===== src/rtl/h3_hash_unit_if.sv =====
// Handshake and data bundle between a key source, h3_hash_unit and its consumer.
// The slave modport is the hash unit's view; the master modport drives it.
interface h3_hash_unit_if #(
    parameter int NUMBER_OF_TABLES = 4,
    parameter int HASH_ADR_WIDTH   = 5,
    parameter int KEY_WIDTH        = 6
);
    logic [NUMBER_OF_TABLES*HASH_ADR_WIDTH*KEY_WIDTH-1:0] matrixes_i;
    logic [KEY_WIDTH-1:0]                                 key_i;
    logic                                                 key_valid_i;
    logic                                                 key_ready_o;
    logic [NUMBER_OF_TABLES*HASH_ADR_WIDTH-1:0]           adr_o;
    logic [KEY_WIDTH-1:0]                                 key_o;
    logic                                                 adr_valid_o;
    logic                                                 adr_ready_i;

    modport slave (
        input  matrixes_i, key_i, key_valid_i, adr_ready_i,
        output key_ready_o, adr_o, key_o, adr_valid_o
    );

    modport master (
        output matrixes_i, key_i, key_valid_i, adr_ready_i,
        input  key_ready_o, adr_o, key_o, adr_valid_o
    );
endinterface


===== src/rtl/h3_hash_unit.sv =====
// Pipelined H3 hash: one address per table, adr[i][j] = ^(key & row[i][j]).
// Define H3_HASH_SINGLE_STAGE_EN to drop the AND-product stage (1-cycle latency, capacity 1).
module h3_hash_unit #(
    parameter int NUMBER_OF_TABLES = 4,
    parameter int HASH_ADR_WIDTH   = 5,
    parameter int KEY_WIDTH        = 6
) (
    input  logic          clk,
    input  logic          reset_n,
    h3_hash_unit_if.slave bus
);
    localparam int ROWS = NUMBER_OF_TABLES * HASH_ADR_WIDTH;
    localparam int K    = KEY_WIDTH;

    // Row r = i*A + j lines up with both the matrix packing and the address packing.
    function automatic logic [ROWS*K-1:0] and_rows(input logic [K-1:0] key,
                                                   input logic [ROWS*K-1:0] mat);
        logic [ROWS*K-1:0] prod;
        prod = '0;
        for (int r = 0; r < ROWS; r++) begin
            prod[r*K +: K] = key & mat[r*K +: K];
        end
        return prod;
    endfunction

    function automatic logic [ROWS-1:0] xor_rows(input logic [ROWS*K-1:0] prod);
        logic [ROWS-1:0] adr;
        adr = '0;
        for (int r = 0; r < ROWS; r++) begin
            adr[r] = ^prod[r*K +: K];
        end
        return adr;
    endfunction

    logic            vld_p2;
    logic [ROWS-1:0] adr_p2;
    logic [K-1:0]    key_p2;
    logic            s2_adv;

    assign s2_adv = !vld_p2 || bus.adr_ready_i;

`ifdef H3_HASH_SINGLE_STAGE_EN
    assign bus.key_ready_o = s2_adv;

    // S2: hash computed straight from the input key and current matrix
    always_ff @(posedge clk or negedge reset_n) begin
        if (!reset_n) begin
            vld_p2 <= 1'b0;
            adr_p2 <= '0;
            key_p2 <= '0;
        end else if (s2_adv) begin
            vld_p2 <= bus.key_valid_i;
            if (bus.key_valid_i) begin
                adr_p2 <= xor_rows(and_rows(bus.key_i, bus.matrixes_i));
                key_p2 <= bus.key_i;
            end
        end
    end
`else
    logic              vld_p1;
    logic [ROWS*K-1:0] and_p1;
    logic [K-1:0]      key_p1;
    logic              s1_adv;

    assign s1_adv          = !vld_p1 || s2_adv;
    assign bus.key_ready_o = s1_adv;

    // S1: AND-products, the matrix is sampled here and travels with the key
    always_ff @(posedge clk or negedge reset_n) begin
        if (!reset_n) begin
            vld_p1 <= 1'b0;
            and_p1 <= '0;
            key_p1 <= '0;
        end else if (s1_adv) begin
            vld_p1 <= bus.key_valid_i;
            if (bus.key_valid_i) begin
                and_p1 <= and_rows(bus.key_i, bus.matrixes_i);
                key_p1 <= bus.key_i;
            end
        end
    end

    // S2: XOR-reduction; refills from S1 in the same cycle it drains
    always_ff @(posedge clk or negedge reset_n) begin
        if (!reset_n) begin
            vld_p2 <= 1'b0;
            adr_p2 <= '0;
            key_p2 <= '0;
        end else if (s2_adv) begin
            vld_p2 <= vld_p1;
            if (vld_p1) begin
                adr_p2 <= xor_rows(and_p1);
                key_p2 <= key_p1;
            end
        end
    end
`endif

    assign bus.adr_valid_o = vld_p2;
    assign bus.adr_o       = adr_p2;
    assign bus.key_o       = key_p2;
endmodule


===== src/flat_wrapper.sv =====
// flat-port wrapper written by rule: the top's interface ports become plain ports
module h3_hash_unit_flat 
#(
    parameter int NUMBER_OF_TABLES = 4,
    parameter int HASH_ADR_WIDTH   = 5,
    parameter int KEY_WIDTH        = 6
)
  (clk, reset_n, bus_matrixes_i, bus_key_i, bus_key_valid_i, bus_adr_ready_i, bus_key_ready_o, bus_adr_o, bus_key_o, bus_adr_valid_o);
  h3_hash_unit_if #(.NUMBER_OF_TABLES(NUMBER_OF_TABLES), .HASH_ADR_WIDTH(HASH_ADR_WIDTH), .KEY_WIDTH(KEY_WIDTH)) bus_i ();
  input  logic clk;
  input  logic reset_n;
  input wire logic [$bits(bus_i.matrixes_i)-1:0] bus_matrixes_i;
  input wire logic [$bits(bus_i.key_i)-1:0] bus_key_i;
  input wire logic [$bits(bus_i.key_valid_i)-1:0] bus_key_valid_i;
  input wire logic [$bits(bus_i.adr_ready_i)-1:0] bus_adr_ready_i;
  output wire logic [$bits(bus_i.key_ready_o)-1:0] bus_key_ready_o;
  output wire logic [$bits(bus_i.adr_o)-1:0] bus_adr_o;
  output wire logic [$bits(bus_i.key_o)-1:0] bus_key_o;
  output wire logic [$bits(bus_i.adr_valid_o)-1:0] bus_adr_valid_o;
  assign bus_i.matrixes_i = bus_matrixes_i;
  assign bus_i.key_i = bus_key_i;
  assign bus_i.key_valid_i = bus_key_valid_i;
  assign bus_i.adr_ready_i = bus_adr_ready_i;
  assign bus_key_ready_o = bus_i.key_ready_o;
  assign bus_adr_o = bus_i.adr_o;
  assign bus_key_o = bus_i.key_o;
  assign bus_adr_valid_o = bus_i.adr_valid_o;
  h3_hash_unit #(.NUMBER_OF_TABLES(NUMBER_OF_TABLES), .HASH_ADR_WIDTH(HASH_ADR_WIDTH), .KEY_WIDTH(KEY_WIDTH)) u_core (.clk(clk), .reset_n(reset_n), .bus(bus_i));
endmodule

===== config.mk =====
export PLATFORM = ihp-sg13g2
export DESIGN_NAME = h3_hash_unit_flat
export DESIGN_NICKNAME = d
export VERILOG_FILES = /design/src/rtl/h3_hash_unit_if.sv /design/src/rtl/h3_hash_unit.sv /design/src/flat_wrapper.sv
export SDC_FILE = /design/constraint.sdc
export NUM_CORES = 1
export LEC_CHECK = 0
export BUFFER_PORTS_ARGS = -buffer_cell sg13g2_buf_2
export CAP_MARGIN = 25
export CORE_UTILIZATION = 50
export CTS_CLUSTER_SIZE = 5
export DETAILED_ROUTE_END_ITERATION = 12
export GPL_TIMING_DRIVEN = 0
export PLACE_DENSITY_LB_ADDON = 0.25
export SYNTH_ARGS = -nofsm -noshare
export SYNTH_HDL_FRONTEND = slang
export SYNTH_SLANG_ARGS = --single-unit

===== constraint.sdc =====
create_clock -name clk -period 0.85 [get_ports clk]
set_input_delay 0.1275 -clock clk [delete_from_list [all_inputs] [get_ports clk]]
set_output_delay 0.1275 -clock clk [all_outputs]
set_load 0.01 [all_outputs]

# ---- Yosys cells after proc, flatten, opt, wreduce, memory -nomap -nowiden
# Cells that the tools add are included.
dict set report word_totals {
  reg_bits 154
  elab_cells 52
}
dict set report op_classes {
  bitwise 20
  reduce_logical 26
}
# cell n
set op_table {}
lappend op_table {{AND 6 bit} 20}
lappend op_table {{parity 6 bit} 20}
lappend op_table {{AND reduction 2 bit} 2}
lappend op_table {{logical NOT 1 bit} 2}
lappend op_table {{logical OR 1 bit} 2}

# ---- Longest topological paths before layout
# Gate-level depths: netlist (run 1).
dict set report logic_depth {
  ltp_word 4
  ltp_mapped 7
  ltp_nobuf 4
}

# ---- Least setup slack after synthesis (run 1)
# OpenSTA, ideal clock, no wires.
dict set report synth_path {
  path_kind {register -> register}
  startpoint {register u_core.vld_p2, in the netlist u_core.bus.adr_valid_o}
  endpoint {register u_core.and_p1[0]}
  arrival_ns 0.806
  required_ns 0.723
  setup_slack_ns -0.084
  path_stages_with_launch 8
  path_buffers 3
  synth_period_minus_slack_ns 0.934
  path_cell_list {dfrbpq_1 -> nand3b_1 -> nand2_2 -> buf_8 -> buf_16 -> buf_16 -> nand2_2 -> o21ai_1}
}
dict set report synth_via {
  elab_chain_len 4
}
# element line
set synth_lines {}
lappend synth_lines {{start, declared} h3_hash_unit.sv:35} ;# logic vld_p2;
lappend synth_lines {{start signal, assigned} h3_hash_unit.sv:90} ;# vld_p2 <= vld_p1;
lappend synth_lines {{logical NOT 1 bit} h3_hash_unit.sv:40} ;# assign s2_adv = !vld_p2 || bus.adr_ready_i;
lappend synth_lines {{logical OR 1 bit} h3_hash_unit.sv:40}
lappend synth_lines {{logical OR 1 bit} h3_hash_unit.sv:65} ;# assign s1_adv = !vld_p1 || s2_adv;
lappend synth_lines {{net bus_key_ready_o} flat_wrapper.sv:16} ;# output wire logic [$bits(bus_i.key_ready_o)-1:0] bus_key_ready_o;
lappend synth_lines {{AND reduction 2 bit (no line)} -}
lappend synth_lines {{end signal, assigned} h3_hash_unit.sv:77} ;# and_p1 <= and_rows(bus.key_i, bus.matrixes_i);
lappend synth_lines {{end, declared} h3_hash_unit.sv:61} ;# logic [ROWS*K-1:0] and_p1;
# The timed path passes the listed nets, and every way through them passes these cells.
# A chain may end at the register's enable or synchronous reset.

# ---- Final worst setup path (run 1)
dict set report layout_path {
  startpoint {register u_core.vld_p2, in the netlist u_core.bus.adr_valid_o}
  endpoint {register u_core.and_p1[5]}
}
dict set report layout_via {
  elab_chain_len 4
}
# element line
set layout_lines {}
lappend layout_lines {{logical NOT 1 bit} h3_hash_unit.sv:40}
lappend layout_lines {{logical OR 1 bit} h3_hash_unit.sv:40}
lappend layout_lines {{logical OR 1 bit} h3_hash_unit.sv:65}
lappend layout_lines {{AND reduction 2 bit (no line)} -}
# Every way passes these cells.

==> impl_metrics.env, run 1 <==
export IMPL_ys_warn_count=1
export IMPL_switching_share_pct=20.2
export IMPL_dieHeight_um=202
export IMPL_via_count=6635
export IMPL_p_leak_uw=0.612
export IMPL_root_buffer="buf_8"
export IMPL_routedWlPerCell_um=30.1
export IMPL_worst_setup_path_type="reg2reg"
export IMPL_diodes=0
export IMPL_dieArea_um2=40700
export IMPL_cts_buffers=49
export IMPL_cts_sinks=154
export IMPL_grt_pass1_vias=6934
export IMPL_layout_setup_ws_ns=-0.191
export IMPL_seq_area_um2=7550
export IMPL_fmax_ghz=0.960
export IMPL_clkLatencyLatePin_ns=0.37
export IMPL_min_period_over_period_pct=122
export IMPL_gp_congestion=0.555
export IMPL_dieWidth_um=202
export IMPL_gr_usage_all_layers_pct=11.2
export IMPL_grt_max_degree=17
export IMPL_cts_tree="done"
export IMPL_drt_first_pass_iters=4
export IMPL_p_comb_share_pct=17.7
export IMPL_multi_input_area_um2=5370
export IMPL_fin_crit_ns=1.04
export IMPL_dp_hpwl_mm=22.4
export IMPL_arrival_ns=1.27
export IMPL_syn_area_per_cell_um2=19.4
export IMPL_synth_seq_cells=154
export IMPL_rsz0062_at_grt="true"
export IMPL_start_util_pct=51.5
export IMPL_cts_max_path_buffers=3
export IMPL_status="complete, but fails checks"
export IMPL_worstPathRequired_ns=1.08
export IMPL_drt_iter0_drc=317
export IMPL_fin_skew_ns=0.00661
export IMPL_drive_above_1_share_pct=37.4
export IMPL_coreArea_um2=27000
export IMPL_yosysUniqueCellTypes=13
export IMPL_ioPinCount=158
export IMPL_setup_viol=154
export IMPL_p_per_area_nw_per_um2=1140
export IMPL_reg2reg_depth=9
export IMPL_clk_pin_slew_ns=0.03
export IMPL_syn_num_nets=847
export IMPL_synth_area_um2=13900
export IMPL_p_seq_share_pct=48.9
export IMPL_fin_setup_tns_ns=-21.53
export IMPL_crit_fanout=8
export IMPL_vdd_drop_max_v=0.0199
export IMPL_drt_antenna_violating_nets=0
export IMPL_slew_viol_final=0
export IMPL_grt_pass1_wl_mm=51.7
export IMPL_cts_htree_levels=5
export IMPL_drv_fanout=1
export IMPL_p_sw_uw=4940
export IMPL_critPathCaptureType="register"
export IMPL_start_kind="register"
export IMPL_io_buffers=157
export IMPL_hold_violations=0
export IMPL_rows=43
export IMPL_nWellTaps=0
export IMPL_fillCellCount=956
export IMPL_wirelength_mm=34.9
export IMPL_max_slew_margin_pct=88.8
export IMPL_nNetsFinal=1287
export IMPL_vias_per_cell=5.71
export IMPL_hold_class="in2reg"
export IMPL_globalRouteOverflowTotal=0
export IMPL_p_int_uw=19500
export IMPL_syn_inst=717
export IMPL_cap_violations=0
export IMPL_total_power_uw=24400
export IMPL_worst_slew_pin_slew_ns=0.280
export IMPL_hold_path_depth=4
export IMPL_violations="fanout limit, setup timing"
export IMPL_clkPwrFrac_pct=33.3
export IMPL_syn2layout_area_growth_pct=53.7
export IMPL_drc_errors=0
export IMPL_antenna_found_initial=0
export IMPL_seq_area_frac_synth_pct=54.3
[critical path, stage by stage, from the launching register on]
cell	delay, ns
dfrbpq_2	0.18
nand3b_1	0.13
nand2_2	0.06
buf_8	0.09
buf_16	0.07
buf_16	0.09
buf_16	0.08
buf_16	0.07
nand2_2	0.05
o21ai_1	0.05
[layout by cell type, fill, tap and decap left out, drive strengths merged]
master / instances
buf: 356
nand2: 262
dfrbpq: 154
o21ai: 140
dlygate4sd3: 127
xnor2: 100
mux2: 12
inv: 6
nand2b: 3
nand3b: 1
[synth_stat cells]
| cell type | number | area, µm² |
|---|---|---|
| nand2_1 | 161 | 1170 |
| dfrbpq_1 | 154 | 7540 |
| o21ai_1 | 140 | 1270 |
| nand2_2 | 101 | 1100 |
| xnor2_1 | 100 | 1450 |
| buf_16 | 14 | 635 |
| buf_8 | 14 | 330 |
| buf_1 | 12 | 87.1 |
| mux2_1 | 12 | 218 |
| buf_2 | 4 | 36.3 |
| nand2b_1 | 3 | 27.2 |
| buf_4 | 1 | 14.5 |
| nand3b_1 | 1 | 12.7 |
[area by class of cell]
class                      instances  area share, %
multi-input combinational        518           25.1
timing repair buffer             390           26.2
clock inverter                     6          0.153
sequential                       154           35.4
buffer                            44           6.08
clock buffer                      49           7.04
[metal layers]
layer | GRT usage (%) | up-vias | routed length (µm)
Metal1 | - | 3340 | -
Metal3 | 16.4 | 193 | 14400
Metal4 | 0.606 | 6 | 1460
Metal2 | 29.2 | 3096 | 19000
Metal5 | 0 | - | 19
[through the flow]
stage | worst slack, ns | std cells | instance area, µm² | hold slack, ns | util (%)
final | -0.191 | 1161 | 21400 | 0.0657 | 79.1
after global routing | -0.287 | 1161 | 21400 | 0.0576 | 79.1
after CTS | -0.204 | 1154 | 20900 | 0.0410 | 77.6
after detailed placement | -1.04 | 945 | 15900 | 0.277 | 58.9
after global placement | -1.43 | 874 | 15400 | 0.269 | 57.0
after floorplan | -0.0524 | 717 | 14000 | 0.224 | -
[kinds of logic (layout without fill, tap and decap cells)]
family | after synthesis | count (layout) | synth area share [%]
xor+xnor | 100 | 100 | 10.4
buf+inv | 45 | 489 | 7.94
mux | 12 | 12 | 1.57
simple gates | 266 | 266 | 16.6
flops | 154 | 154 | 54.3
compound gates | 140 | 140 | 9.14
[power by group through the flow]
stage,sequential (µW),clock (µW),combinational (µW)
2_1_floorplan,11900,0,1880
3_3_place_gp,12000,0,3030
3_5_place_dp,11900,0,3210
4_1_cts,11900,8140,4090
5_1_grt,12000,8510,4660
6_report,12000,8150,4330
[what timing repair did]
item,4_1_cts,5_1_grt
hold buffers,127,0
endpoints found under the setup margin,180,159
resized for setup,135,45
pin swaps,21,16
setup buffers,27,18
hold endpoints to repair,121,0
[path summary, 6_finish.rpt]
kind | slack, ns | startpoint | end
worst min-delay path | 0.07 | bus_key_i[2] | u_core.and_p1[74]$_DFFE_PN0P_
worst max register to register | -0.19 | u_core.bus.adr_valid_o$_DFFE_PN0P_ | u_core.and_p1[5]$_DFFE_PN0P_
worst max-delay path | -0.19 | u_core.bus.adr_valid_o$_DFFE_PN0P_ | u_core.and_p1[5]$_DFFE_PN0P_
min in group asynchronous | 0.36 | reset_n | u_core.and_p1[111]$_DFFE_PN0P_
max in group asynchronous | 0.08 | reset_n | u_core.and_p1[39]$_DFFE_PN0P_
worst min register to register | 0.28 | u_core.bus.adr_o[6]$_DFFE_PN0P_ | u_core.bus.adr_o[6]$_DFFE_PN0P_
[state kept, by name, summed over array words and instances (netlist names)]
name,count
u_core.vld_p1,1
u_core.bus.key_o,6
u_core.bus.adr_valid_o,1
u_core.bus.adr_o,20
u_core.and_p1,120
u_core.key_p1,6
No activity file was read; power rests on OpenSTA's default activity.
==> run 2, diff against run 1 <==
Settings changed: CORE_UTILIZATION 50 to 57, CTS_BUF_LIST from default to sg13g2_buf_2.
Clock period 0.85 ns to 1.13 ns, I/O delays scaled along.
==> impl_metrics.env, run 2 (synthesis results as in run 1) <==
export IMPL_arrival_ns=1.45
export IMPL_antenna_found_initial=0
export IMPL_status="complete, but fails checks"
export IMPL_cts_sinks=154
export IMPL_layout_common_cells="buf_2 (213), nand2_1 (153), dfrbpq_1 (152), o21ai_1 (140), dlygate4sd3_1 (128)"
export IMPL_metal2_usage_pct=32.0
export IMPL_globalRouteOverflowTotal=0
export IMPL_fin_crit_ns=1.15
export IMPL_drc_errors=0
export IMPL_mostFrequentLayoutCell="buf_2"
export IMPL_coreArea_um2=23500
export IMPL_fmax_ghz=0.867
export IMPL_dieWidth_um=191
export IMPL_via_count=6692
export IMPL_drive_above_1_share_pct=34.3
export IMPL_cpPeakStageDelay_ns=0.20
export IMPL_nNetsFinal=1276
export IMPL_total_power_uw=14100
export IMPL_drt_iter0_drc=414
export IMPL_max_slew_margin_pct=88.7
export IMPL_cts_tree="done"
export IMPL_seq_area_um2=7550
export IMPL_clkLatencyLatePin_ns=0.45
export IMPL_io_buffers=157
export IMPL_hold_violations=0
export IMPL_slew_viol_final=0
export IMPL_critPathBufInv=7
export IMPL_dp_hpwl_mm=23.5
export IMPL_nWellTaps=0
export IMPL_root_buffer="buf_2"
export IMPL_grt_use_metal3_pct=17.7
export IMPL_rsz0062_at_grt="true"
export IMPL_busiest_layer="Metal2"
export IMPL_drv_fanout=1
export IMPL_drt_antenna_violating_nets=0
export IMPL_cap_violations=0
export IMPL_setup_viol=4
export IMPL_layout_setup_ws_ns=-0.0234
export IMPL_cp_top_family="buffers and inverters"
export IMPL_rows=40
export IMPL_critPathCaptureType="register"
export IMPL_gp_congestion=0.567
export IMPL_min_period_over_period_pct=102
export IMPL_grt_pass1_wl_mm=50.0
export IMPL_start_kind="register"
export IMPL_vdd_drop_max_v=0.0131
export IMPL_worstPathRequired_ns=1.43
export IMPL_crit_slowest_cell="dfrbpq_2"
export IMPL_dieArea_um2=36500
export IMPL_wirelength_mm=34.2
export IMPL_worst_slew_pin_slew_ns=0.285
export IMPL_fin_setup_tns_ns=-0.0402
export IMPL_fin_skew_ns=0.0271
export IMPL_ioPinCount=158
export IMPL_grt_max_degree=17
export IMPL_crit_fanout=8
export IMPL_clk_pin_slew_ns=0.07
export IMPL_p_leak_uw=0.461
export IMPL_drt_first_pass_iters=7
export IMPL_start_util_pct=59.1
export IMPL_hold_class="in2reg"
export IMPL_gr_usage_all_layers_pct=12.2
export IMPL_cts_max_path_buffers=3
export IMPL_multi_input_area_um2=5280
export IMPL_largest_reg_flops=120
export IMPL_worst_setup_path_type="reg2reg"
export IMPL_p_per_area_nw_per_um2=724
export IMPL_violations="fanout limit, setup timing"
export IMPL_fillCellCount=785
export IMPL_vias_per_cell=5.82
export IMPL_path_cells="nand3b_1 -> buf_2 -> nand2_2 -> buf_8 -> buf_16 -> buf_16 -> buf_16 -> buf_16 -> buf_1 -> nand2_2 -> o21ai_1"
export IMPL_top_register="u_core.and_p1"
export IMPL_metal4_usage_pct=0.807
export IMPL_path_common_cell="buf_16"
export IMPL_dieHeight_um=191
export IMPL_cts_htree_levels=5
export IMPL_grt_pass1_vias=6812
export IMPL_routedWlPerCell_um=29.7
export IMPL_diodes=0
export IMPL_syn2layout_area_growth_pct=40.4
export IMPL_cts_buffers=49
[run 2: cell count changes in the layout (fill, tap and decap cells not counted), sizes merged]
cell,delta
dlygate4sd3,+1
buf,-12
[run 2: worst paths after layout]
kind	from	end	slack, ns	depth (start not counted)
max	u_core.vld_p1$_DFFE_PN0P_	u_core.and_p1[110]$_DFFE_PN0P_	-0.02	11
min	bus_key_i[0]	u_core.and_p1[66]$_DFFE_PN0P_	0.07	4
max reg2reg	u_core.vld_p1$_DFFE_PN0P_	u_core.and_p1[110]$_DFFE_PN0P_	-0.02	11
min reg2reg	u_core.bus.adr_o[2]$_DFFE_PN0P_	u_core.bus.adr_o[2]$_DFFE_PN0P_	0.29	2
max in group asynchronous	reset_n	u_core.and_p1[91]$_DFFE_PN0P_	0.26	5
min in group asynchronous	reset_n	u_core.bus.adr_o[0]$_DFFE_PN0P_	0.09	2
[run 2: repair_timing]
action	CTS	global route
setup buffers	2	22
setup endpoints to repair	141	109
hold buffers	128	0
hold endpoints to repair	122	0
pin swaps	2	10
cloned	0	0
gates resized for setup	49	66
[run 2: routing by layer]
| layer | vias up | wire (µm) |
|---|---|---|
| Metal3 | 241 | 13700 |
| Metal1 | 3293 | - |
| Metal4 | 6 | 1710 |
| Metal2 | 3152 | 18800 |
| Metal5 | - | 6 |
[run 2: report_power, final]
part,internal [µW],switching [µW]
Combinational,1710,1310
Sequential,8480,420
Clock,871,1340
Total,11100,3070
[run 2: final cells by class]
| type | instances | area share, % |
|---|---|---|
| sequential | 154 | 38.7 |
| multi-input combinational | 518 | 27.1 |
| timing repair buffer | 378 | 25.9 |
| buffer | 45 | 5.92 |
| clock buffer | 49 | 2.28 |
| clock inverter | 6 | 0.167 |
[run 2: tightest hold or removal path: stages]
cell	delay, ns
buf_2	0.08
buf_1	0.12
nand2_1	0.06
o21ai_1	0.05
[run 2: stage by stage]
step | setup slack [ns] | area [µm²] | util (%) | instances | hold slack [ns]
2_1_floorplan | 0.196 | 13900 | - | 717 | 0.266
3_3_place_gp | -1.10 | 15300 | 65.1 | 874 | 0.272
3_5_place_dp | -0.826 | 15800 | 67.3 | 943 | 0.275
4_1_cts | -0.0323 | 18600 | 79.1 | 1128 | 0.0300
5_1_grt | -0.0871 | 19500 | 82.9 | 1150 | 0.0100
6_report | -0.0234 | 19500 | 82.9 | 1150 | 0.0687
==> run 3, diff against run 2 <==
Settings changed: ABC_AREA from default to 1, CTS_CLUSTER_SIZE 5 to 4, SKIP_CTS_REPAIR_TIMING from default to 1.
==> impl_metrics.env, run 3 <==
export IMPL_diodes=0
export IMPL_synth_simple_area_share_pct=16.6
export IMPL_syn2layout_area_growth_pct=39.1
export IMPL_setup_viol=61
export IMPL_p_per_area_nw_per_um2=743
export IMPL_clkPwrFrac_pct=15.7
export IMPL_drt_metal2_wl_mm=18.6
export IMPL_drt_antenna_violating_nets=0
export IMPL_fillCellCount=819
export IMPL_worst_slew_pin_slew_ns=0.258
export IMPL_mostFrequentLayoutCell="nand2_1"
export IMPL_io_buffers=157
export IMPL_ys_flop_type="dfrbpq_1"
export IMPL_holdWs_ns=0.134
export IMPL_cts_buffers=49
export IMPL_ys_warn_count=1
export IMPL_globalRouteOverflowTotal=0
export IMPL_synth_seq_cells=154
export IMPL_hold_class="in2async"
export IMPL_drt_first_pass_iters=5
export IMPL_drt_iter0_drc=480
export IMPL_yosysTopAreaCell="dfrbpq_1"
export IMPL_synth_compound_area_share_pct=8.67
export IMPL_routedWlPerCell_um=27.2
export IMPL_synth_comb_area_leader="simple AND/OR/NAND/NOR gates"
export IMPL_yosysUniqueCellTypes=16
export IMPL_max_slew_margin_pct=89.7
export IMPL_coreArea_um2=23400
export IMPL_rsz0062_at_grt="true"
export IMPL_gp_congestion=0.514
export IMPL_status="complete, but fails checks"
export IMPL_vdd_drop_max_v=0.0159
export IMPL_reg2reg_depth=11
export IMPL_r2r_setup_slack_ns=-0.09
export IMPL_ioPinCount=158
export IMPL_worst_setup_path_type="reg2reg"
export IMPL_wirelength_mm=34.5
export IMPL_p_comb_share_pct=21.5
export IMPL_grt_pass1_wl_mm=42.2
export IMPL_p_leak_uw=0.453
export IMPL_critPathCaptureType="register"
export IMPL_yosys_top_cells_count="nand2_1 (230), dfrbpq_1 (154), o21ai_1 (132)"
export IMPL_root_buffer="buf_2"
export IMPL_violations="fanout limit, setup timing"
export IMPL_r2r_end="u_core.and_p1[95]$_DFFE_PN0P_"
export IMPL_hold_violations=0
export IMPL_fin_crit_ns=1.22
export IMPL_fmax_ghz=0.821
export IMPL_synth_xor_area_share_pct=10.5
export IMPL_metal4RoutedLength_mm=2.06
export IMPL_worstPathRequired_ns=1.42
export IMPL_dieHeight_um=191
export IMPL_synth_most_common_cell="nand2_1"
export IMPL_dieArea_um2=36300
export IMPL_via_count=7146
export IMPL_fin_skew_ns=0.0204
export IMPL_ys_top_cells_by_area="dfrbpq_1 (55%), nand2_1 (12%), o21ai_1 (8.7%)"
export IMPL_grt_pass1_vias=6423
export IMPL_cts_tree="done"
export IMPL_cap_violations=0
export IMPL_syn_area_per_cell_um2=16.3
export IMPL_gr_usage_all_layers_pct=10.3
export IMPL_dp_hpwl_mm=21.5
export IMPL_start_util_pct=58.9
export IMPL_clk_pin_slew_ns=0.06
export IMPL_dieWidth_um=191
export IMPL_vias_per_cell=5.63
export IMPL_grt_max_degree=17
export IMPL_clkLatencyLatePin_ns=0.45
export IMPL_layout_common_cells="nand2_1 (223), buf_2 (222), dfrbpq_1 (153), inv_1 (133), o21ai_1 (132)"
export IMPL_metal3_length_mm=13.9
export IMPL_cts_htree_levels=5
export IMPL_slew_viol_final=0
export IMPL_drive_above_1_share_pct=23.1
export IMPL_nNetsFinal=1396
export IMPL_synth_top_area_share_pct=54.6
export IMPL_p_seq_share_pct=62.8
export IMPL_cts_max_path_buffers=3
export IMPL_nWellTaps=0
export IMPL_syn_num_nets=976
export IMPL_antenna_found_initial=0
export IMPL_drv_fanout=1
export IMPL_layout_setup_ws_ns=-0.0880
export IMPL_rows=40
export IMPL_synth_area_mux_share_pct=0
export IMPL_crit_fanout=8
export IMPL_min_period_over_period_pct=108
export IMPL_top_register="u_core.and_p1"
export IMPL_switching_share_pct=22.7
export IMPL_seq_area_frac_synth_pct=54.6
export IMPL_start_kind="register"
export IMPL_largest_reg_flops=120
export IMPL_drc_errors=0
export IMPL_dp_slack_ns=-0.526
export IMPL_synth_area_um2=13800
export IMPL_arrival_ns=1.51
export IMPL_p_sw_uw=3250
export IMPL_syn_inst=846
export IMPL_cts_sinks=154
export IMPL_r2r_start="u_core.bus.adr_valid_o$_DFFE_PN0P_"
export IMPL_p_int_uw=11000
==> run 3: cell type report <==
cell class                      instances  area [µm²]  area share, %
Buffer                                 33         662           3.45
Clock buffer                           49         445           2.31
Clock inverter                          6        32.7          0.170
Inverter                              129         720           3.75
Multi-Input combinational cell        530        4970           25.9
Sequential cell                       154        7550           39.3
Timing Repair Buffer                  369        4830           25.1
==> run 3: cells by family after synthesis <==
logic type / Yosys count
AO/OA/AOI/OAI: 132
XOR/XNOR: 100
buffers and inverters: 162
flip-flops: 154
AND/OR/NAND/NOR: 298
==> run 3: critical path, stage by stage, from the launching register on <==
cell and delay [ns]:
dfrbpq_2 0.20, nand3_1 0.04, buf_4 0.10, nand2_2 0.06, buf_8 0.09, inv_8 0.03
buf_16 0.06, buf_16 0.06, nand2_2 0.10, buf_8 0.11, buf_16 0.08, o21ai_1 0.12
==> run 3: routing by layer <==
metal	vias to the layer above	global-route usage, %	share of wire (%)
Metal5	-	0	0.070
Metal4	6	0	6.0
Metal3	284	17.2	40
Metal2	3270	24.8	54
Metal1	3586	-	-
==> run 3: metrics by stage <==
step / cell area (µm²) / instances / setup TNS (ns) / utilization (%) / total power (µW)
5_1_grt: 19200 / 1270 / -7.08 / 81.9 / 14800
3_5_place_dp: 15600 / 1060 / -49.39 / 66.7 / 11500
2_1_floorplan: 13800 / 846 / 0 / - / 10500
4_1_cts: 16100 / 1115 / -44.86 / 68.8 / 13600
3_3_place_gp: 15200 / 1003 / -168.25 / 65.0 / 11300
6_report: 19200 / 1270 / -1.16 / 81.9 / 14300
==> run 3: worst max-delay path by stage <==
stage          slack, ns  depth (start not counted)                             end                               start
2_1_floorplan       0.19                          8   u_core.and_p1[10]$_DFFE_PN0P_  u_core.bus.adr_valid_o$_DFFE_PN0P_
3_3_place_gp       -1.13                          1   u_core.and_p1[71]$_DFFE_PN0P_                             reset_n
3_5_place_dp       -0.53                         11  u_core.and_p1[100]$_DFFE_PN0P_                     bus_adr_ready_i
4_1_cts            -0.51                          9  u_core.and_p1[100]$_DFFE_PN0P_  u_core.bus.adr_valid_o$_DFFE_PN0P_
5_1_grt            -0.14                         11   u_core.and_p1[95]$_DFFE_PN0P_  u_core.bus.adr_valid_o$_DFFE_PN0P_
6_report           -0.09                         11   u_core.and_p1[95]$_DFFE_PN0P_  u_core.bus.adr_valid_o$_DFFE_PN0P_
==> run 3: power by group through the flow <==
| stage | logic [µW] | clock network, µW | registers [µW] |
|---|---|---|---|
| detailed placement | 2420 | 0 | 9050 |
| floorplan | 1400 | 0 | 9050 |
| CTS | 2430 | 2190 | 8930 |
| global route | 3340 | 2490 | 9010 |
| global placement | 2290 | 0 | 9060 |
| finish | 3070 | 2250 | 8960 |
